This run uses the IHP SG13G2 PDK with a modified .lib file. The gates' delay, capacitance and power values were changed, so the results differ from those of the original IHP SG13G2. The other PDK files (.lef, .gds, wire RC) are unchanged.

$ cat src/rtl/parking_gate_if.sv
// Lane request/sensor inputs and gate/occupancy outputs of the shared barrier gate.
interface parking_gate_if #(
   parameter int CNT_W = 5
);
   logic             entry_req;
   logic             exit_req;
   logic             entry_passed;
   logic             exit_passed;
   logic             entry_grant;
   logic             exit_grant;
   logic             gate_open_cmd;
   logic             gate_close_cmd;
   logic             lot_full;
   logic [CNT_W-1:0] occupancy;
   logic             timeout_alarm;

   modport master (
      output entry_req, exit_req, entry_passed, exit_passed,
      input  entry_grant, exit_grant, gate_open_cmd, gate_close_cmd,
             lot_full, occupancy, timeout_alarm
   );

   modport slave (
      input  entry_req, exit_req, entry_passed, exit_passed,
      output entry_grant, exit_grant, gate_open_cmd, gate_close_cmd,
             lot_full, occupancy, timeout_alarm
   );
endinterface

$ cat src/rtl/parking_gate_arbiter.sv
// Single barrier gate shared by entry and exit lanes: round-robin arbitration, timed travel,
// occupancy tracking. Define EXIT_PRIORITY_EN to always favour the exit lane on a tie.
module parking_gate_arbiter #(
   parameter int CAPACITY      = 16,
   parameter int CNT_W         = 5,
   parameter int TRAVEL_CYCLES = 8,
   parameter int PASS_TIMEOUT  = 64
) (
   input  logic          clk,
   input  logic          rst,
   parking_gate_if.slave bus
);
   typedef enum logic [1:0] {IDLE, OPENING, WAIT_PASS, CLOSING} state_t;

   localparam int TMR_MAX = (TRAVEL_CYCLES > PASS_TIMEOUT) ? TRAVEL_CYCLES : PASS_TIMEOUT;
   localparam int TMR_W   = $clog2(TMR_MAX + 1);
   localparam logic [TMR_W-1:0] TRAVEL_LAST = TMR_W'(TRAVEL_CYCLES - 1);
   localparam logic [TMR_W-1:0] PASS_LAST   = TMR_W'(PASS_TIMEOUT - 1);
   localparam logic [CNT_W-1:0] CAP         = CNT_W'(CAPACITY);

   // Owner and last_served encode 1 = entry lane, 0 = exit lane.
   state_t           state_q, state_d;
   logic             owner_q, owner_d;
   logic             last_served_q, last_served_d;
   logic [TMR_W-1:0] timer_q, timer_d;
   logic [CNT_W-1:0] occ_q, occ_d;
   logic             entry_grant_q, entry_grant_d;
   logic             exit_grant_q, exit_grant_d;
   logic             open_cmd_q, open_cmd_d;
   logic             close_cmd_q, close_cmd_d;
   logic             alarm_q, alarm_d;
   logic             timeout_hit;
   logic             full;
   logic             entry_eligible;
   logic             owner_passed;

   function automatic logic [CNT_W-1:0] sat_inc(input logic [CNT_W-1:0] v);
      return (v >= CAP) ? v : v + 1'b1;
   endfunction

   function automatic logic [CNT_W-1:0] sat_dec(input logic [CNT_W-1:0] v);
      return (v == '0) ? v : v - 1'b1;
   endfunction

   assign full           = (occ_q == CAP);
   assign entry_eligible = bus.entry_req && !full;
   assign owner_passed   = owner_q ? bus.entry_passed : bus.exit_passed;

   always_ff @(posedge clk) begin
      if (rst) begin
         state_q       <= IDLE;
         owner_q       <= 1'b0;
         last_served_q <= 1'b1;
         timer_q       <= '0;
         occ_q         <= '0;
         entry_grant_q <= 1'b0;
         exit_grant_q  <= 1'b0;
         open_cmd_q    <= 1'b0;
         close_cmd_q   <= 1'b0;
         alarm_q       <= 1'b0;
      end else begin
         state_q       <= state_d;
         owner_q       <= owner_d;
         last_served_q <= last_served_d;
         timer_q       <= timer_d;
         occ_q         <= occ_d;
         entry_grant_q <= entry_grant_d;
         exit_grant_q  <= exit_grant_d;
         open_cmd_q    <= open_cmd_d;
         close_cmd_q   <= close_cmd_d;
         alarm_q       <= alarm_d;
      end
   end

   always_comb begin
      state_d       = state_q;
      owner_d       = owner_q;
      last_served_d = last_served_q;
      timer_d       = timer_q;
      occ_d         = occ_q;
      timeout_hit   = 1'b0;
      case (state_q)
         IDLE: begin
            timer_d = '0;
            if (entry_eligible || bus.exit_req) begin
               state_d = OPENING;
`ifdef EXIT_PRIORITY_EN
               owner_d = !bus.exit_req;
`else
               if (entry_eligible && bus.exit_req) owner_d = !last_served_q;
               else                                owner_d = entry_eligible;
`endif
               last_served_d = owner_d;
            end
         end
         OPENING: begin
            if (timer_q == TRAVEL_LAST) begin
               state_d = WAIT_PASS;
               timer_d = '0;
            end else timer_d = timer_q + 1'b1;
         end
         WAIT_PASS: begin
            // A pass in the final timeout cycle still counts, so it is tested first.
            if (owner_passed) begin
               state_d = CLOSING;
               timer_d = '0;
               occ_d   = owner_q ? sat_inc(occ_q) : sat_dec(occ_q);
            end else if (timer_q == PASS_LAST) begin
               state_d     = CLOSING;
               timer_d     = '0;
               timeout_hit = 1'b1;
            end else timer_d = timer_q + 1'b1;
         end
         CLOSING: begin
            if (timer_q == TRAVEL_LAST) begin
               state_d = IDLE;
               timer_d = '0;
            end else timer_d = timer_q + 1'b1;
         end
         default: state_d = IDLE;
      endcase
   end

   // Outputs are registered from the next state so they change together with it.
   always_comb begin
      entry_grant_d = (state_d != IDLE) && owner_d;
      exit_grant_d  = (state_d != IDLE) && !owner_d;
      open_cmd_d    = (state_d == OPENING);
      close_cmd_d   = (state_d == CLOSING);
      alarm_d       = timeout_hit;
   end

   assign bus.entry_grant    = entry_grant_q;
   assign bus.exit_grant     = exit_grant_q;
   assign bus.gate_open_cmd  = open_cmd_q;
   assign bus.gate_close_cmd = close_cmd_q;
   assign bus.lot_full       = full;
   assign bus.occupancy      = occ_q;
   assign bus.timeout_alarm  = alarm_q;
endmodule

$ cat src/flat_wrapper.sv
// flat-port wrapper written by rule: the top's interface ports become plain ports
module parking_gate_arbiter_flat 
#(
   parameter int CAPACITY      = 16,
   parameter int CNT_W         = 5,
   parameter int TRAVEL_CYCLES = 8,
   parameter int PASS_TIMEOUT  = 64
)
  (clk, rst, bus_entry_req, bus_exit_req, bus_entry_passed, bus_exit_passed, bus_entry_grant, bus_exit_grant, bus_gate_open_cmd, bus_gate_close_cmd, bus_lot_full, bus_occupancy, bus_timeout_alarm);
  parking_gate_if #(.CNT_W(CNT_W)) bus_i ();
  input  logic clk;
  input  logic rst;
  input wire logic [$bits(bus_i.entry_req)-1:0] bus_entry_req;
  input wire logic [$bits(bus_i.exit_req)-1:0] bus_exit_req;
  input wire logic [$bits(bus_i.entry_passed)-1:0] bus_entry_passed;
  input wire logic [$bits(bus_i.exit_passed)-1:0] bus_exit_passed;
  output wire logic [$bits(bus_i.entry_grant)-1:0] bus_entry_grant;
  output wire logic [$bits(bus_i.exit_grant)-1:0] bus_exit_grant;
  output wire logic [$bits(bus_i.gate_open_cmd)-1:0] bus_gate_open_cmd;
  output wire logic [$bits(bus_i.gate_close_cmd)-1:0] bus_gate_close_cmd;
  output wire logic [$bits(bus_i.lot_full)-1:0] bus_lot_full;
  output wire logic [$bits(bus_i.occupancy)-1:0] bus_occupancy;
  output wire logic [$bits(bus_i.timeout_alarm)-1:0] bus_timeout_alarm;
  assign bus_i.entry_req = bus_entry_req;
  assign bus_i.exit_req = bus_exit_req;
  assign bus_i.entry_passed = bus_entry_passed;
  assign bus_i.exit_passed = bus_exit_passed;
  assign bus_entry_grant = bus_i.entry_grant;
  assign bus_exit_grant = bus_i.exit_grant;
  assign bus_gate_open_cmd = bus_i.gate_open_cmd;
  assign bus_gate_close_cmd = bus_i.gate_close_cmd;
  assign bus_lot_full = bus_i.lot_full;
  assign bus_occupancy = bus_i.occupancy;
  assign bus_timeout_alarm = bus_i.timeout_alarm;
  parking_gate_arbiter #(.CAPACITY(CAPACITY), .CNT_W(CNT_W), .TRAVEL_CYCLES(TRAVEL_CYCLES), .PASS_TIMEOUT(PASS_TIMEOUT)) u_core (.clk(clk), .rst(rst), .bus(bus_i));
endmodule
$ cat config.mk
export PLATFORM = ihp-sg13g2
export DESIGN_NAME = parking_gate_arbiter_flat
export DESIGN_NICKNAME = d
export VERILOG_FILES = /design/src/rtl/parking_gate_if.sv /design/src/rtl/parking_gate_arbiter.sv /design/src/flat_wrapper.sv
export SDC_FILE = /design/constraint.sdc
export NUM_CORES = 1
export LEC_CHECK = 0
export CAP_MARGIN = 20
export CORE_MARGIN = 20
export CORE_UTILIZATION = 30
export DETAILED_ROUTE_END_ITERATION = 10
export DONT_BUFFER_PORTS = 1
export GPL_ROUTABILITY_DRIVEN = 0
export GPL_TIMING_DRIVEN = 0
export HOLD_SLACK_MARGIN = 0.06
export LIB_FILES = /design/modified/sg13g2_stdcell_typ_1p20V_25C.lib
export PLACE_DENSITY = 0.45
export SETUP_SLACK_MARGIN = 0.5
export SLEW_MARGIN = 20
export SYNTH_ARGS = -nofsm -noshare
export SYNTH_HDL_FRONTEND = slang
export SYNTH_SLANG_ARGS = --single-unit
$ cat constraint.sdc
create_clock -name clk -period 2.3 [get_ports clk]
set_input_delay 0.115 -clock clk [delete_from_list [all_inputs] [get_ports clk]]
set_output_delay 0.115 -clock clk [all_outputs]
set_load 0.005 [all_outputs]
$ cat ihp-sg13g2_excerpts/config.mk
# Some lines of ihp-sg13g2/config.mk
# The design's config.mk overrides what is set with ?=.
export DONT_USE_CELLS += \
sg13g2_lgcp_1 \
sg13g2_sighold \
sg13g2_slgcp_1 \
sg13g2_dfrbp_2
export IO_PLACER_V ?= Metal2
export IO_PLACER_H ?= Metal3
export MIN_ROUTING_LAYER    ?= Metal2
export MAX_ROUTING_LAYER    ?= Metal5
$ cat ihp-sg13g2_excerpts/tech.lef
# Some lines of ihp-sg13g2/lef/sg13g2_tech.lef
LAYER Metal2
  TYPE ROUTING ;
  DIRECTION VERTICAL ;
  PITCH 0.48 ;
  WIDTH 0.20 ;
END Metal2
LAYER Metal3
  TYPE ROUTING ;
  DIRECTION HORIZONTAL ;
  PITCH 0.42 ;
  WIDTH 0.20 ;
END Metal3
LAYER Metal4
  TYPE ROUTING ;
  DIRECTION VERTICAL ;
  PITCH 0.48 ;
  WIDTH 0.20 ;
END Metal4
LAYER Metal5
  TYPE ROUTING ;
  DIRECTION HORIZONTAL ;
  PITCH 0.42 ;
  WIDTH 0.20 ;
END Metal5
# Some lines of ihp-sg13g2/lef/sg13g2_stdcell.lef
SITE CoreSite
  CLASS CORE ;
  SIZE 0.48 BY 3.78 ;
END CoreSite
$ cat ihp-sg13g2_excerpts/setRC.tcl
# Some lines of ihp-sg13g2/setRC.tcl
# Resistance in kohm and capacitance in pF, per um of wire. Final timing uses extracted values instead.
set_layer_rc -layer Metal2 -resistance 2.53519E-03 -capacitance 1.69121E-04
set_layer_rc -layer Metal3 -resistance 1.54329E-03 -capacitance 1.82832E-04
set_layer_rc -layer Metal4 -resistance 6.31424E-04 -capacitance 1.66454E-04
set_layer_rc -layer Metal5 -resistance 6.84051E-04 -capacitance 8.57431E-05
set_wire_rc -signal -resistance 2.07259E-03 -capacitance 1.73072E-04
set_wire_rc -clock -resistance 2.48603E-03 -capacitance 1.44812E-04
$ cat ihp-sg13g2_excerpts/modified/cells.lib
/* modified .lib: these are not the original PDK's values */
/* Excerpt of the modified library that the flow read. It holds, for a selection of cell families,
   the type with the most total area after synthesis of the first run. It also covers part of the
   worst setup path after synthesis of the first run. Delay tables are given for some arcs of that
   path, cut to the rows and columns near its slews and loads. Of an arc's conditions, only those
   that set its delay on the path are kept. Further tables are examples, with their first few index
   points only. Everything else is left out. */
/* /design/modified/sg13g2_stdcell_typ_1p20V_25C.lib (modified) */
library (sg13g2_stdcell_typ_1p20V_25C) {
  delay_model : table_lookup;
  capacitive_load_unit (1,pf);
  leakage_power_unit : "1pW";
  time_unit : "1ns";
  voltage_unit : "1V";
  nom_voltage : 1.2;
  power_lut_template (POWER_7x7ds1) {
    variable_1 : input_transition_time;
    variable_2 : total_output_net_capacitance;
  }
  lu_table_template (TIMING_DELAY_7x7ds1) {
    variable_1 : input_net_transition;
    variable_2 : total_output_net_capacitance;
  }
  power_lut_template (passive_POWER_7x1ds1) {
    variable_1 : input_transition_time;
  }
  cell (sg13g2_a21oi_1) {
    area : 9.072;
    cell_leakage_power : 77.8444;
    pin (Y) {
      direction : "output";
      function : "!((A1*A2)+B1)";
      max_capacitance : 0.3;
      timing () {
        related_pin : "A1";
        timing_sense : negative_unate;
        timing_type : combinational;
        cell_rise (TIMING_DELAY_7x7ds1) {
          index_1 ("0.0186, 0.0966, 0.174");
          index_2 ("0.001, 0.0234");
          values ( \
            "0.0802164, 0.305582", \
            "0.124228, 0.361087", \
            "0.14832, 0.407753" \
          );
        }
      }
    }
    pin (A1) {
      direction : "input";
      capacitance : 0.00262211;
    }
    pin (A2) {
      direction : "input";
      capacitance : 0.00265306;
    }
    pin (B1) {
      direction : "input";
      capacitance : 0.00250411;
    }
  }
  cell (sg13g2_and2_1) {
    area : 9.072;
    cell_leakage_power : 81.1899;
    pin (X) {
      direction : "output";
      function : "(A*B)";
      max_capacitance : 0.3;
    }
    pin (A) {
      direction : "input";
      capacitance : 0.00261884;
    }
    pin (B) {
      direction : "input";
      capacitance : 0.0026122;
    }
  }
  cell (sg13g2_and3_2) {
    area : 12.7008;
    pin (X) {
      direction : "output";
      function : "(A*B*C)";
      max_capacitance : 0.6;
      timing () {
        related_pin : "B";
        timing_sense : positive_unate;
        timing_type : combinational;
        cell_rise (TIMING_DELAY_7x7ds1) {
          index_1 ("0.0186, 0.0966");
          index_2 ("0.001, 0.0468");
          values ( \
            "0.202227, 0.350773", \
            "0.256485, 0.405695" \
          );
        }
      }
    }
    pin (A) {
      direction : "input";
      capacitance : 0.00263109;
    }
    pin (B) {
      direction : "input";
      capacitance : 0.00259968;
    }
    pin (C) {
      direction : "input";
      capacitance : 0.00260368;
    }
  }
  cell (sg13g2_buf_8) {
    area : 23.5872;
    cell_leakage_power : 554.152;
    pin (X) {
      direction : "output";
      function : "A";
      max_capacitance : 2.4;
      timing () {
        related_pin : "A";
        timing_sense : positive_unate;
        timing_type : combinational;
        cell_rise (TIMING_DELAY_7x7ds1) {
          index_1 ("0.0186, 0.0966");
          index_2 ("0.001, 0.1872");
          values ( \
            "0.0620161, 0.142869", \
            "0.103983, 0.186141" \
          );
        }
      }
    }
    pin (A) {
      direction : "input";
      capacitance : 0.00702394;
    }
  }
  cell (sg13g2_dfrbpq_1) {
    area : 48.9888;
    cell_leakage_power : 209.312;
    pin (Q) {
      direction : "output";
      function : "IQ";
      max_capacitance : 0.3;
      timing () {
        related_pin : "CLK";
        timing_sense : non_unate;
        timing_type : rising_edge;
        cell_rise (TIMING_DELAY_7x7ds1) {
          index_1 ("0.0186, 0.0966");
          index_2 ("0.001, 0.0234, 0.039");
          values ( \
            "0.187574, 0.265867, 0.317846", \
            "0.23266, 0.311642, 0.363761" \
          );
        }
      }
    }
    pin (CLK) {
      direction : "input";
      capacitance : 0.00290816;
      internal_power () {
        rise_power (passive_POWER_7x1ds1) {
          index_1 ("0.0186, 0.0966");
          values ( \
            "0.019111, 0.0184427" \
          );
        }
      }
    }
    pin (D) {
      direction : "input";
      capacitance : 0.0014906;
    }
    pin (RESET_B) {
      direction : "input";
      capacitance : 0.00534099;
    }
    ff (IQ,IQN) {
      clear : "RESET_B'";
      clocked_on : "CLK";
      next_state : "D";
    }
  }
  cell (sg13g2_inv_1) {
    area : 5.4432;
    cell_leakage_power : 28.3514;
    pin (Y) {
      direction : "output";
      function : "!(A)";
      max_capacitance : 0.3;
      timing () {
        related_pin : "A";
        timing_sense : negative_unate;
        timing_type : combinational;
        cell_rise (TIMING_DELAY_7x7ds1) {
          index_1 ("0.0186, 0.0966, 0.174");
          index_2 ("0.001, 0.0234");
          values ( \
            "0.024472, 0.101027", \
            "0.0474017, 0.151581", \
            "0.0588566, 0.191626" \
          );
        }
      }
    }
    pin (A) {
      direction : "input";
      capacitance : 0.00212191;
    }
  }
  cell (sg13g2_mux2_1) {
    area : 18.144;
    cell_leakage_power : 162.584;
    pin (X) {
      direction : "output";
      function : "(!S*A0)+(S*A1)";
      max_capacitance : 0.3;
      timing () {
        related_pin : "A0";
        timing_sense : positive_unate;
        timing_type : combinational;
        cell_rise (TIMING_DELAY_7x7ds1) {
          index_1 ("0.0186, 0.0966");
          index_2 ("0.001, 0.0234");
          values ( \
            "0.1112, 0.2106", \
            "0.161187, 0.261055" \
          );
        }
      }
    }
    pin (A0) {
      direction : "input";
      capacitance : 0.00233566;
    }
    pin (A1) {
      direction : "input";
      capacitance : 0.00242307;
    }
    pin (S) {
      direction : "input";
      capacitance : 0.00424226;
    }
  }
  cell (sg13g2_nand2b_1) {
    area : 9.072;
    cell_leakage_power : 70.7399;
    pin (Y) {
      direction : "output";
      function : "!(!A_N*B)";
      max_capacitance : 0.3;
      internal_power () {
        related_pin : "B";
        rise_power (POWER_7x7ds1) {
          index_1 ("0.0186, 0.0966, 0.174");
          index_2 ("0.001, 0.0234");
          values ( \
            "0.00334081, 0.00359119", \
            "0.00310424, 0.0033755", \
            "0.00331746, 0.00327683" \
          );
        }
      }
    }
    pin (A_N) {
      direction : "input";
      capacitance : 0.00152468;
    }
    pin (B) {
      direction : "input";
      capacitance : 0.00205725;
    }
  }
  cell (sg13g2_nand3b_1) {
    area : 12.7008;
    pin (Y) {
      direction : "output";
      function : "!(!A_N*B*C)";
      max_capacitance : 0.3;
      timing () {
        related_pin : "A_N";
        timing_sense : positive_unate;
        timing_type : combinational;
        cell_fall (TIMING_DELAY_7x7ds1) {
          index_1 ("0.0186, 0.0966");
          index_2 ("0.001, 0.0234, 0.039");
          values ( \
            "0.153819, 0.432395, 0.620904", \
            "0.217572, 0.496187, 0.685234" \
          );
        }
      }
    }
    pin (A_N) {
      direction : "input";
      capacitance : 0.00151134;
    }
    pin (B) {
      direction : "input";
      capacitance : 0.0020217;
    }
    pin (C) {
      direction : "input";
      capacitance : 0.00203309;
    }
  }
  cell (sg13g2_nand4_1) {
    area : 10.8864;
    pin (Y) {
      direction : "output";
      function : "!(A*B*C*D)";
      max_capacitance : 0.3;
      timing () {
        related_pin : "D";
        timing_sense : negative_unate;
        timing_type : combinational;
        cell_fall (TIMING_DELAY_7x7ds1) {
          index_1 ("0.0186, 0.0966");
          index_2 ("0.001, 0.0234");
          values ( \
            "0.167572, 0.526998", \
            "0.219764, 0.58577" \
          );
        }
      }
    }
    pin (A) {
      direction : "input";
      capacitance : 0.0019523;
    }
    pin (B) {
      direction : "input";
      capacitance : 0.00204703;
    }
    pin (C) {
      direction : "input";
      capacitance : 0.00205977;
    }
    pin (D) {
      direction : "input";
      capacitance : 0.00203955;
    }
  }
  cell (sg13g2_nor2_1) {
    area : 7.2576;
    cell_leakage_power : 62.1926;
    pin (Y) {
      direction : "output";
      function : "!(A+B)";
      max_capacitance : 0.3;
      timing () {
        related_pin : "A";
        timing_sense : negative_unate;
        timing_type : combinational;
        cell_rise (TIMING_DELAY_7x7ds1) {
          index_1 ("0.0186, 0.0966, 0.174");
          index_2 ("0.001, 0.0234, 0.039");
          values ( \
            "0.0742478, 0.306063, 0.464972", \
            "0.116131, 0.361151, 0.520594", \
            "0.138888, 0.409217, 0.570694" \
          );
        }
      }
      internal_power () {
        related_pin : "B";
        rise_power (POWER_7x7ds1) {
          index_1 ("0.0186, 0.0966, 0.174");
          index_2 ("0.001, 0.0234, 0.039");
          values ( \
            "0.00249055, 0.00295639, 0.00295918", \
            "0.00239755, 0.00267397, 0.00271358", \
            "0.00256935, 0.00264931, 0.00267054" \
          );
        }
      }
    }
    pin (A) {
      direction : "input";
      capacitance : 0.00231092;
    }
    pin (B) {
      direction : "input";
      capacitance : 0.00221849;
    }
  }
  cell (sg13g2_o21ai_1) {
    area : 9.072;
    cell_leakage_power : 58.2544;
    pin (Y) {
      direction : "output";
      function : "!((A1+A2)*B1)";
      max_capacitance : 0.3;
      timing () {
        related_pin : "B1";
        timing_sense : negative_unate;
        timing_type : combinational;
        when : "(!A1 * A2)";
        cell_rise (TIMING_DELAY_7x7ds1) {
          index_1 ("0.0966, 0.174");
          index_2 ("0.001, 0.0234");
          values ( \
            "0.0759878, 0.223829", \
            "0.0950187, 0.278844" \
          );
        }
      }
    }
    pin (A1) {
      direction : "input";
      capacitance : 0.00293325;
    }
    pin (A2) {
      direction : "input";
      capacitance : 0.00290632;
    }
    pin (B1) {
      direction : "input";
      capacitance : 0.00279238;
    }
  }
  cell (sg13g2_or2_1) {
    area : 9.072;
    cell_leakage_power : 45.958;
    pin (X) {
      direction : "output";
      function : "(A+B)";
      max_capacitance : 0.3;
      timing () {
        related_pin : "B";
        timing_sense : positive_unate;
        timing_type : combinational;
        cell_fall (TIMING_DELAY_7x7ds1) {
          index_1 ("0.174, 0.3294, 0.6408");
          index_2 ("0.001, 0.0234, 0.039");
          values ( \
            "0.286916, 0.42392, 0.498205", \
            "0.354372, 0.497536, 0.572271", \
            "0.447252, 0.604168, 0.68118" \
          );
        }
      }
    }
    pin (A) {
      direction : "input";
      capacitance : 0.00212313;
    }
    pin (B) {
      direction : "input";
      capacitance : 0.00197552;
    }
  }
  cell (sg13g2_tiehi) {
    area : 7.2576;
    cell_leakage_power : 41.2269;
    pin (L_HI) {
      direction : "output";
      function : "1";
    }
  }
  cell (sg13g2_xor2_1) {
    area : 14.5152;
    cell_leakage_power : 121.979;
    pin (X) {
      direction : "output";
      function : "(A^B)";
      max_capacitance : 0.3;
      timing () {
        related_pin : "A";
        timing_sense : non_unate;
        timing_type : combinational;
        cell_rise (TIMING_DELAY_7x7ds1) {
          index_1 ("0.0186, 0.0966");
          index_2 ("0.001, 0.0234, 0.039");
          values ( \
            "0.0757568, 0.24596, 0.362533", \
            "0.112668, 0.288659, 0.405611" \
          );
        }
      }
    }
    pin (A) {
      direction : "input";
      capacitance : 0.00586018;
    }
    pin (B) {
      direction : "input";
      capacitance : 0.00523832;
    }
  }
}
Results with the modified .lib:
# Word level (Yosys, flattened, before mapping)
# Cells that the tools add are included.
[classes]
addsub = 3
order_cmp = 1
n_eq_ne = 10
mux = 18
bitwise_logic = 1
reduce_logical = 15
[op_table]
columns = ["op", "count"]
rows = [
  ["2-to-1 mux 7 bit", 3],
  ["case mux 7 bit (3 select lines)", 1],
  ["2-to-1 mux 5 bit", 3],
  ["2-to-1 mux 2 bit", 5],
  ["case mux 2 bit (4 select lines)", 1],
  ["adder 7 x 1 -> 7 bit, second input constant", 1],
  ["equality test 7 x 3 -> 1 bit, second input constant", 1],
  ["equality test 7 x 6 -> 1 bit, second input constant", 1],
  ["equality test 2 bit, second input constant", 3],
  ["adder 5 x 1 -> 5 bit, second input constant", 1],
  ["equality test 5 bit, second input constant", 1],
  ["greater-or-equal comparator 5 bit, second input constant", 1],
  ["logical NOT 5 bit", 1],
  ["2-to-1 mux 1 bit", 5],
  ["subtractor 5 x 1 -> 5 bit, second input constant", 1],
  ["equality test 2 x 1 -> 1 bit, second input constant", 2],
  ["logical AND 1 bit", 4],
  ["AND reduction 4 bit", 1],
  ["logical NOT 1 bit", 3],
  ["OR reduction 3 bit", 1],
  ["logical NOT 2 bit", 1],
  ["inequality test 2 x 1 -> 1 bit, second input constant", 1],
  ["inequality test 2 bit, second input constant", 1],
  ["AND reduction 2 bit", 1],
  ["4 further kinds", 4],
]
[word_totals]
ff_bits = 21
in_bits = 6
out_inout_bits = 11

# Depth between registers and ports, before layout
# Gate-level depths: netlist of the first run.
[depth]
ltp_word = 9
mapped_depth = 6
ltp_nobuf = 5

# Worst setup path after synthesis of the first run
# No wires, ideal clock.
[synth_path]
path_type = "register -> register"
start = "register u_core.timer_q[0]"
end = "register u_core.timer_q[6]"
arrival_time_ns = 1.440
required_time_ns = 2.133
setup_slack_ns = 0.693
path_stages_with_launch = 6
n_path_buf = 0
period_less_slack_ns = 1.607
path_cell_list = "dfrbpq_1 and3_2 nand4_1 or2_1 nand3b_1 o21ai_1"
[synth_between]
elab_chain_len = 4
[synth_lines]
columns = ["element", "line", "rtl"]
rows = [
  ["start, declared", "parking_gate_arbiter.sv:25", "logic [TMR_W-1:0] timer_q, timer_d;"],
  ["start signal, assigned", "parking_gate_arbiter.sv:65", "timer_q <= timer_d;"],
  ["adder 7 x 1 -> 7 bit or equality test 7 x 6 -> 1 bit (tied branches)", "--", ""],
  ["2-to-1 mux 7 bit", "parking_gate_arbiter.sv:108", "end else if (timer_q == PASS_LAST) begin"],
  ["2-to-1 mux 7 bit", "parking_gate_arbiter.sv:104", "if (owner_passed) begin"],
  ["case mux 7 bit (3 select lines) (*)", "parking_gate_arbiter.sv:82", "case (state_q)"],
]
# Every way passes the cells marked *; elsewhere a longest branch is shown, timed or not.
# A chain may end at the register's enable or synchronous reset.

# Worst setup path after layout of the first run
[layout_path]
start = "register u_core.occ_q[0], in the netlist u_core.bus.occupancy[0]"
end = "register u_core.state_q[0]"
[layout_between]
elab_chain_len = 6
[layout_lines]
columns = ["element", "line", "rtl"]
rows = [
  ["start, declared", "parking_gate_arbiter.sv:26", "logic [CNT_W-1:0] occ_q, occ_d;"],
  ["start signal, assigned", "parking_gate_arbiter.sv:55", "occ_q <= '0;"],
  ["start signal, assigned", "parking_gate_arbiter.sv:66", "occ_q <= occ_d;"],
  ["equality test 5 bit", "parking_gate_arbiter.sv:45", "assign full = (occ_q == CAP);"],
  ["logical NOT 1 bit", "parking_gate_arbiter.sv:46", "assign entry_eligible = bus.entry_req && !full;"],
  ["logical AND 1 bit", "parking_gate_arbiter.sv:46", ""],
  ["logical OR 1 bit", "parking_gate_arbiter.sv:85", "if (entry_eligible || bus.exit_req) begin"],
  ["2-to-1 mux 2 bit", "parking_gate_arbiter.sv:85", ""],
  ["case mux 2 bit (4 select lines)", "parking_gate_arbiter.sv:82", ""],
  ["end signal, assigned", "parking_gate_arbiter.sv:62", "state_q <= state_d;"],
  ["end, declared", "parking_gate_arbiter.sv:22", "state_t state_q, state_d;"],
]
# No other way between the ends.

# Use of the excerpt's cells after synthesis of the first run
[synth_cell_usage]
columns = ["lib_cell", "count", "total_area_um2"]
rows = [
  ["dfrbpq_1", 21, 1028.8],
  ["nor2_1", 16, 116.1],
  ["nand2b_1", 10, 90.7],
  ["o21ai_1", 10, 90.7],
  ["xor2_1", 6, 87.1],
  ["a21oi_1", 8, 72.6],
  ["buf_8", 2, 47.2],
  ["and2_1", 5, 45.4],
  ["nand3b_1", 3, 38.1],
  ["mux2_1", 1, 18.1],
  ["or2_1", 2, 18.1],
  ["inv_1", 3, 16.3],
  ["and3_2", 1, 12.7],
  ["nand4_1", 1, 10.9],
  ["tiehi", 1, 7.3],
  ["types not in the excerpt (13)", 32, 315.7],
  ["total", 122, 2015.8],
]

# Cell delays on the worst setup path before layout of the first run
# No wires, ideal clock.
[synth_path_start]
path_type = "register -> register"
launch_clk_at_ns = 0.0000
[synth_path_arcs]
columns = ["lib_cell", "arc", "edges", "in_slew_ns", "load_cap_pF", "cell_delay_ns", "out_arrival_ns"]
rows = [
  ["dfrbpq_1", "CLK -> Q", "rise -> rise", 0.0000, 0.0122, 0.2161, 0.2161],
  ["and3_2", "B -> X", "rise -> rise", 0.0724, 0.0146, 0.2839, 0.4999],
  ["nand4_1", "D -> Y", "rise -> fall", 0.0943, 0.0066, 0.3100, 0.8100],
  ["or2_1", "B -> X", "fall -> fall", 0.2330, 0.0036, 0.3286, 1.1385],
  ["nand3b_1", "A_N -> Y", "fall -> fall", 0.0739, 0.0027, 0.2204, 1.3589],
  ["o21ai_1", "B1 -> Y", "fall -> rise", 0.1039, 0.0015, 0.0810, 1.4399],
]
[synth_capture]
arrival_time_ns = 1.4399
required_time_ns = 2.1325
setup_slack_ns = 0.6926

Results with the modified .lib:
==> impl_metrics.yaml, run 1 <==
cells_and_area:
  layout_commonest_cell: "tiehi"
  final_layout_size_suffix_gt1_share_pct: 15.7
  utilization_pct: 41.1
  num_antenna_cells: 0
  layout_common_cells: "21 x tiehi, 17 x buf_1, 16 x dfrbpq_1, 15 x nor2_1, 10 x o21ai_1"
  fin_cells: 172
  layout.nets: 177
  fillers: 389
  syn_to_final_growth_pct: 25.8
setup_path:
  worstPathCellList: "buf_8 > buf_16 > or3_1 > o21ai_1 > buf_1 > nand2b_1 > buf_2 > a22oi_1 > a21oi_1"
  crit_type: "reg -> reg"
  required_ns: 2.35
  r2r_setup_slack_ns: 0.59
  crit_path_max_incr_delay_ns: 0.27
  crit_slowest_cell: "or3_1"
  start_kind: "flip-flop"
  crit_fanout: 3
  end_kind: "flip-flop"
  arrival_ns: 1.76
hold_path:
  hold_path_class: "in -> reg"
die:
  io_pins: 17
  die_x_um: 122
  start_util_pct: 32.7
  taps: 0
  core_mm2: 0.00617
  rows: 20
  die-height_um: 122
  dieArea_mm2: 0.0149
synth:
  netlist_area_mm2: 0.00202
  synth_cells: 122
  yosysUniqueCellTypes: 28
  synth_seq_area_share_pct: 51.0
  ys_ff_latch: 21
  syn_avg_cell_area_um2: 16.5
  yosys_most_used_dff: "dfrbpq_1"
  yosysWarningCount: 1
sta:
  rsz0062_at_grt: "true"
  skew_ns: 0.00401
  fin_ws_ns: 0.589
  hold_viol: 0
  finalCriticalPeriod_ns: 1.71
  max_freq_mhz: 584
  finalMaxSlewViolations: 0
  post-route-period-util_pct: 74.4
  fin_setup_tns_ns: 0
  fin_hold_ws_ns: 0.0967
  relSlewSlack_pct: 84.6
  drv_fanout: 0
  setup_viol: 0
  tightest_slew_ns: 0.387
drt:
  firstDrtPassIters: 4
  wirelength_um: 3690
  first_iter_violations: 36
  vias: 920
  wire_per_inst_um: 21.5
  metal3_length_um: 1480
  vias_per_cell: 5.35
  metal2_length_um: 2210
  route.top_layer_used: "Metal4"
  wl_metal4_um: 4
  drc: 0
  ant_nets: 0
clocking:
  htreeDepth: 2
  worstSkewPairLatency_ns: 0.21
  cts_buffer_depth: 2
  clock_sinks: 21
  tritoncts: "done"
  ctsRootBufferMaster: "buf_4"
  clkTransAtPathRegs_ns: 0.05
  cts_inserted_buffers: 5
grt:
  grt_max_degree: 9
  antenna_found_initial: 0
  track_usage_pct: 3.48
  first_global_vias: 928
  grt_pass1_wl_um: 5640
  overflow: 0
status:
  status: "finished clean"
placed_design:
  dp_hpwl_um: 2520
  dp.cells: 146
  port_buffers: 0
  place_worst_setup_slack_ns: 0.312
power_and_ir_drop:
  leakagePower_nw: 165
  powerDensity_mw_per_mm2: 466
  peakVddDrop_mv: 2.05
job:
  maxCapViolCount: 0
timing repair:
item,in CTS,in global routing
setup buffers,6,11
gates resized for setup,3,13
endpoints found under the setup margin,11,13
pin swaps,5,8
endpoints found under the hold margin,1,0
hold buffers,1,0
cell usage after synthesis, drive strengths merged, types with 2 or more instances:
library cell  count  area, um2
dfrbpq           21       1030
a21oi             8       72.6
xor2              6       87.1
and3              2       25.4
or2               2       18.1
buf               5       76.2
o21ai            10       90.7
xnor2             3       43.5
nor3              4       36.3
nand3b            3       38.1
and2              5       45.4
nor2             16        116
nand2b           10       90.7
inv               3       16.3
nand2            10       76.2
nand3             3       27.2
nor4              4       43.5
metal layers:
metal   track usage (%)  vias to the layer above
Metal4                0                        0
Metal3             5.54                        2
Metal5                0                        -
Metal1                -                      504
Metal2             8.78                      414
cells by family (layout without fill, tap and decap cells):
kind of cell / Yosys count / in the layout / share of synthesized area (%)
AOI/OAI and AO/OA: 20 / 20 / 9.36
other: 1 / 21 / 0.360
muxes: 1 / 1 / 0.900
DFF: 21 / 21 / 51.0
xor gates and xnor gates: 9 / 9 / 6.48
and+or+nand+nor: 62 / 62 / 27.3
buffers and inverters: 8 / 38 / 4.59
metrics by stage:
step,power (mW),cell area [um2]
finish,1.18,2540
global route,1.21,2540
CTS,1.18,2380
detailed placement,0.931,2190
global placement,0.928,2160
floorplan,0.922,2160
power by group:
group / switching (mW) / total [mW] / internal [mW]
clock network: 0.0894 / 0.254 / 0.165
logic: 0.0218 / 0.0549 / 0.0331
registers: 0.00365 / 0.873 / 0.870
total: 0.115 / 1.18 / 1.07
final cells by class:
class | instances | area (um2) | area share (%)
Sequential cell | 21 | 1040 | 40.9
Multi-Input combinational cell | 92 | 907 | 35.8
Timing Repair Buffer | 22 | 221 | 8.73
Tie cell | 21 | 152 | 6.01
Clock buffer | 8 | 116 | 4.58
Buffer | 5 | 85.3 | 3.36
Inverter | 3 | 16.3 | 0.644
flip-flops by register name, indices dropped and copies added (netlist names):
signal,count
u_core.timer_q,7
u_core.bus.occupancy,5
u_core.state_q,2
u_core.bus.entry_grant,1
u_core.bus.exit_grant,1
u_core.bus.gate_close_cmd,1
u_core.bus.gate_open_cmd,1
u_core.bus.timeout_alarm,1
u_core.last_served_q,1
u_core.owner_q,1
final timing paths:
kind                            cells past startpoint               startpoint                 to
worst max-delay path                                9  u_core.bus.occupancy[0]  u_core.state_q[0]
worst min-delay path                                2                      rst     u_core.owner_q
worst max register to register                      9  u_core.bus.occupancy[0]  u_core.state_q[0]
worst min register to register                      1        u_core.timer_q[0]  u_core.timer_q[0]
worst max-delay path: cells and delay by family (launching register included):
kind / cells / cell delay (ns)
AO/OA/AOI/OAI: 3 / 0.51
buffers and inverters: 4 / 0.41
AND/OR/NAND/NOR: 2 / 0.39
flip-flops: 1 / 0.24
Note: power is estimated with default switching activity, not from simulation.
==> run 2: changes to the inputs <==
- ABC_AREA: unset -> 1
- PLACE_DENSITY: 0.45 -> 0.44
- clock period: 2.3 -> 1.71 ns (I/O delays scaled with it)
Results with the modified .lib:
==> impl_metrics.yaml, run 2 <==
status:
  status: "finished with violations"
  failed_checks: "negative setup slack"
power_and_ir_drop:
  powerDensity_mw_per_mm2: 570
  clock_power_share_pct: 20.9
  combPwrFrac_pct: 6.2
  pwr-share-seq_pct: 72.9
  switchingPower_mw: 0.163
  power_mw: 1.61
  p_int_mw: 1.45
  leakagePower_nw: 168
  p_sw_share_pct: 10.1
  peakVddDrop_mv: 5.42
cells_and_area:
  num_antenna_cells: 0
  layout_common_cells: "42 x buf_1, 21 x tiehi, 17 x dfrbpq_1, 16 x inv_1, 16 x nor2_2"
  largest_register: "u_core.timer_q"
  layout.nets: 215
  syn_to_final_growth_pct: 37.2
  final_layout_size_suffix_gt1_share_pct: 27.6
  register_area_mm2: 0.00104
  postLayoutCellArea_mm2: 0.00283
  largest_reg_flops: 7
  multiInputGateArea_um2: 992
  utilization_pct: 43.2
  fillers: 439
  layout_commonest_cell: "buf_1"
  fin_cells: 210
sta:
  post-route-period-util_pct: 102
  tightest_slew_ns: 0.247
  setup_viol: 4
  hold_viol: 0
  rsz0062_at_grt: "true"
  finalCriticalPeriod_ns: 1.75
  finalMaxSlewViolations: 0
  max_freq_mhz: 573
  fin_ws_ns: -0.0366
  drv_fanout: 0
  relSlewSlack_pct: 90.2
  skew_ns: 0.00373
synth:
  yosys.cell_count.top_type: "nor2_1"
  yosysUniqueCellTypes: 27
  netlist_area_mm2: 0.00206
  ys_ff_latch: 21
  synth_cells: 135
  synth_seq_area_share_pct: 49.8
  yosys_most_used_dff: "dfrbpq_1"
  yosys-top-cells-area: "dfrbpq_1 50%, nor2_1 7.7%, inv_1 4.5%, o21ai_1 4.4%, xnor2_1 4.2%"
  yosys-top-cells-count: "22 x nor2_1, 21 x dfrbpq_1, 17 x inv_1"
  synth_largest_area_cell: "dfrbpq_1"
  synth_top_area_share_pct: 49.8
  yosysWarningCount: 1
  syn_avg_cell_area_um2: 15.3
job:
  maxCapViolCount: 0
drt:
  vias: 1012
  metal3_length_um: 1550
  wire_per_inst_um: 17.5
  firstDrtPassIters: 4
  drc: 0
  first_iter_violations: 28
  vias_per_cell: 4.82
  wl_metal4_um: 28
  wirelength_um: 3670
  ant_nets: 0
  route.top_layer_used: "Metal4"
  metal2_length_um: 2090
hold_path:
  hold_depth: 3
  min_to: "u_core.bus.occupancy[4]"
  hold_path_class: "in -> reg"
  holdCritStartpoint: "rst"
die:
  die-height_um: 123
  rows: 21
  taps: 0
  io_pins: 17
  core_mm2: 0.00655
  start_util_pct: 31.5
  dieArea_mm2: 0.0151
  die_x_um: 123
placed_design:
  place_worst_setup_slack_ns: -0.174
  post_dp_cell_area_mm2: 0.00225
  port_buffers: 0
  dp_hpwl_um: 2560
  dp.cells: 157
setup_path:
  reg2regPathDepth: 8
  start_kind: "flip-flop"
  r2r_setup_slack_ns: -0.04
  r2r-start: "u_core.bus.occupancy[2]"
  end_kind: "flip-flop"
  crit_fanout: 4
  timing.rr.end: "u_core.bus.gate_open_cmd"
  crit_type: "reg -> reg"
  arrival_ns: 1.80
  required_ns: 1.77
grt:
  first_global_vias: 973
  antenna_found_initial: 0
  overflow: 0
  grt_max_degree: 9
  track_usage_pct: 3.52
  grt_pass1_wl_um: 5840
clocking:
  cts_inserted_buffers: 5
  clock_sinks: 21
  worstSkewPairLatency_ns: 0.22
  clkTransAtPathRegs_ns: 0.05
  htreeDepth: 2
  tritoncts: "done"
  ctsRootBufferMaster: "buf_4"
  cts_buffer_depth: 2
run 2: cell types whose count changed after synthesis, moves of 5 or more:
cell and change:
inv_1 +14, nand2b_1 -10, nor2_1 +6, nor2_2 +6, nor2b_1 +5, xor2_1 -5
run 2: worst max-delay path: stages, from the launching register on:
cell,delay (ns)
dfrbpq_2,0.25
nor2_2,0.12
nand3_1,0.16
buf_2,0.13
nor2_2,0.16
o21ai_1,0.20
nor2_1,0.16
nor2b_2,0.29
nor3_2,0.11
run 2: repair_timing:
item,4_1_cts,5_1_grt
resized for setup,17,11
pin swaps,15,16
setup buffers,37,8
setup endpoints to repair,22,22
hold buffers,0,0
run 2: cells by family (layout without fill, tap and decap cells):
group,Yosys count,count (layout),share of synthesized area [%]
AND/OR/NAND/NOR,64,64,28.2
AO/OA/AOI/OAI,22,22,10.3
buffers and inverters,20,75,6.41
other,1,21,0.351
XOR/XNOR,7,7,4.92
flip-flops,21,21,49.8
run 2: how the worst max path moves through the flow:
stage                                     to                     from  slack, ns  cells after the start
global placement           u_core.state_q[0]  u_core.bus.occupancy[2]      -0.15                      7
detailed placement   u_core.bus.occupancy[2]           u_core.owner_q      -0.17                     10
floorplan              u_core.bus.exit_grant  u_core.bus.occupancy[2]       0.19                      7
CTS                   u_core.bus.entry_grant  u_core.bus.occupancy[2]      -0.04                      9
finish              u_core.bus.gate_open_cmd  u_core.bus.occupancy[2]      -0.04                      8
global route          u_core.bus.entry_grant  u_core.bus.occupancy[2]      -0.20                      9
run 2: cell type report:
type / instances / share of cell area [%]
tie cells: 21 / 5.38
repair buffers: 47 / 14.2
inverters: 18 / 3.59
plain buffers: 2 / 1.15
clock buffers: 8 / 4.10
multi-input cells: 93 / 35.0
flip-flops and latches: 21 / 36.6
run 2: through the flow:
stage	hold WS (ns)	TNS, ns
after floorplan	0.272	0
after global placement	0.283	-0.716
after detailed placement	0.284	-1.27
after CTS	0.140	-0.108
after global routing	0.159	-0.779
final	0.148	-0.0752
run 2: metal layers:
metal / GRT usage (%) / vias up
Metal1: - / 575
Metal2: 9.24 / 429
Metal3: 5.35 / 8
Metal4: 0 / 0
Metal5: 0 / -
run 2: power by group through the flow:
stage          Sequential [mW]  Combinational [mW]  Clock [mW]
6_report                  1.18              0.0998       0.338
5_1_grt                   1.18               0.108       0.370
4_1_cts                   1.18              0.0880       0.349
3_5_place_dp              1.19              0.0697           0
3_3_place_gp              1.19              0.0675           0
2_1_floorplan             1.19              0.0591           0
==> run 3: changes to the inputs <==
--- a/config.mk
+++ b/config.mk
@@ -17,2 +17,3 @@
 export LIB_FILES = /design/modified/sg13g2_stdcell_typ_1p20V_25C.lib
+export MAX_ROUTING_LAYER = Metal4
 export PLACE_DENSITY = 0.44
==> constraint.sdc (replaced) <==
create_clock -name clk -period 1.71 [get_ports clk]
set_input_delay 0 -clock clk [delete_from_list [all_inputs] [get_ports clk]]
set_output_delay 0 -clock clk [all_outputs]
set_load 0.005 [all_outputs]
Results with the modified .lib:
==> impl_metrics.yaml, run 3 (synthesized netlist as in run 2, its figures left out) <==
sta:
  fin_hold_ws_ns: 0.0809
  fin_setup_tns_ns: -0.146
  finalMaxSlewViolations: 0
  hold_viol: 0
  finalCriticalPeriod_ns: 1.76
  max_freq_mhz: 567
  tightest_slew_ns: 0.242
  rsz0062_at_grt: "true"
  post-route-period-util_pct: 103
  drv_fanout: 0
  setup_viol: 4
  skew_ns: 0.00441
  relSlewSlack_pct: 90.4
  fin_ws_ns: -0.0542
drt:
  vias_per_cell: 4.75
  drc: 0
  ant_nets: 0
  wirelength_um: 3740
  metal3_length_um: 1590
  firstDrtPassIters: 4
  wl_metal4_um: 40
  first_iter_violations: 25
  wire_per_inst_um: 17.6
  vias: 1012
  metal2_length_um: 2110
die:
  rows: 21
  dieArea_mm2: 0.0151
  die_x_um: 123
  io_pins: 17
  start_util_pct: 31.5
  taps: 0
  core_mm2: 0.00655
  die-height_um: 123
grt:
  grt_max_degree: 9
  grt_use_metal3_pct: 5.45
  grt_pass1_wl_um: 5880
  antenna_found_initial: 0
  top_usage_layer: "Metal2"
  track_usage_pct: 4.92
  overflow: 0
  first_global_vias: 995
  grt.metal4_usage_pct: 0
  grt_use_metal2_pct: 9.15
clocking:
  cts_buffer_depth: 2
  htreeDepth: 2
  cts_inserted_buffers: 5
  clkTransAtPathRegs_ns: 0.05
  clock_sinks: 21
  worstSkewPairLatency_ns: 0.21
  ctsRootBufferMaster: "buf_4"
  tritoncts: "done"
setup_path:
  end_kind: "flip-flop"
  reg2regPathDepth: 8
  start_kind: "flip-flop"
  crit_type: "reg -> reg"
  arrival_ns: 1.82
  crit_fanout: 4
  required_ns: 1.76
cells_and_area:
  layout_common_cells: "43 x buf_1, 21 x tiehi, 16 x inv_1, 16 x dfrbpq_1, 15 x nor2_2"
  fin_cells: 213
  layout.nets: 218
  syn_to_final_growth_pct: 39.3
  fillers: 435
  largest_reg_flops: 7
  layout_commonest_cell: "buf_1"
  final_layout_size_suffix_gt1_share_pct: 28.6
  largest_register: "u_core.timer_q"
  num_antenna_cells: 0
status:
  failed_checks: "negative setup slack"
  status: "finished with violations"
power_and_ir_drop:
  p_int_mw: 1.45
  peakVddDrop_mv: 5.46
  pwr-share-seq_pct: 72.7
  combPwrFrac_pct: 6.4
  clock_power_share_pct: 20.9
  leakagePower_nw: 167
  p_sw_share_pct: 10.1
  powerDensity_mw_per_mm2: 563
  switchingPower_mw: 0.164
placed_design:
  dp.cells: 157
  place_worst_setup_slack_ns: -0.174
  port_buffers: 0
  dp_hpwl_um: 2560
job:
  maxCapViolCount: 0
hold_path:
  hold_depth: 3
  hold_path_class: "in -> reg"
==> run 3: changes by cell type in the layout (fill, tap and decap cells not counted), sizes merged <==
cell         change
buf              +2
dlygate4sd3      +1
==> run 3: final timing paths <==
| check | end | slack (ns) | from |
|---|---|---|---|
| min reg2reg | u_core.last_served_q | 0.39 | u_core.last_served_q |
| max | u_core.bus.gate_open_cmd | -0.05 | u_core.bus.occupancy[2] |
| max reg2reg | u_core.bus.gate_open_cmd | -0.05 | u_core.bus.occupancy[2] |
| min | u_core.last_served_q | 0.08 | rst |
==> run 3: power by group through the flow <==
stage	Clock [mW]	Combinational, mW	Sequential (mW)
final	0.338	0.104	1.18
after global routing	0.370	0.112	1.18
after floorplan	0	0.0591	1.19
after CTS	0.349	0.0898	1.18
after global placement	0	0.0675	1.19
after detailed placement	0	0.0697	1.19
==> run 3: final cells by class <==
class / instances / area (um2) / area share, %
Inverter: 18 / 102 / 3.53
Multi-Input combinational cell: 93 / 1000 / 34.8
Clock buffer: 8 / 116 / 4.04
Sequential cell: 21 / 1040 / 36.1
Buffer: 2 / 32.7 / 1.14
Tie cell: 21 / 152 / 5.30
Timing Repair Buffer: 50 / 434 / 15.1
==> run 3: metal layers <==
| metal | up-vias | share of wire [%] |
|---|---|---|
| Metal1 | 582 | - |
| Metal2 | 420 | 56 |
| Metal3 | 10 | 42 |
| Metal4 | 0 | 1.1 |
| Metal5 | - | 0 |
==> run 3: what timing repair did <==
item	CTS	global route
endpoints found under the setup margin	21	21
setup buffers	37	10
endpoints found under the hold margin	1	0
resized for setup	17	14
pin swaps	15	17
hold buffers	1	0
==> run 3: through the flow <==
stage / total power, mW / utilization (%) / instance area (um2)
floorplan: 1.25 / - / 2240
global placement: 1.26 / 34.1 / 2240
detailed placement: 1.26 / 34.4 / 2250
CTS: 1.62 / 41.8 / 2740
global route: 1.66 / 43.9 / 2880
finish: 1.62 / 43.9 / 2880
==> run 3: critical path: stages (launching register included) <==
cell	delay (ns)
dfrbpq_2	0.26
nor2_2	0.12
nand3_1	0.16
buf_2	0.13
nor2_2	0.16
o21ai_1	0.20
nor2_1	0.17
nor2b_2	0.29
nor3_2	0.11
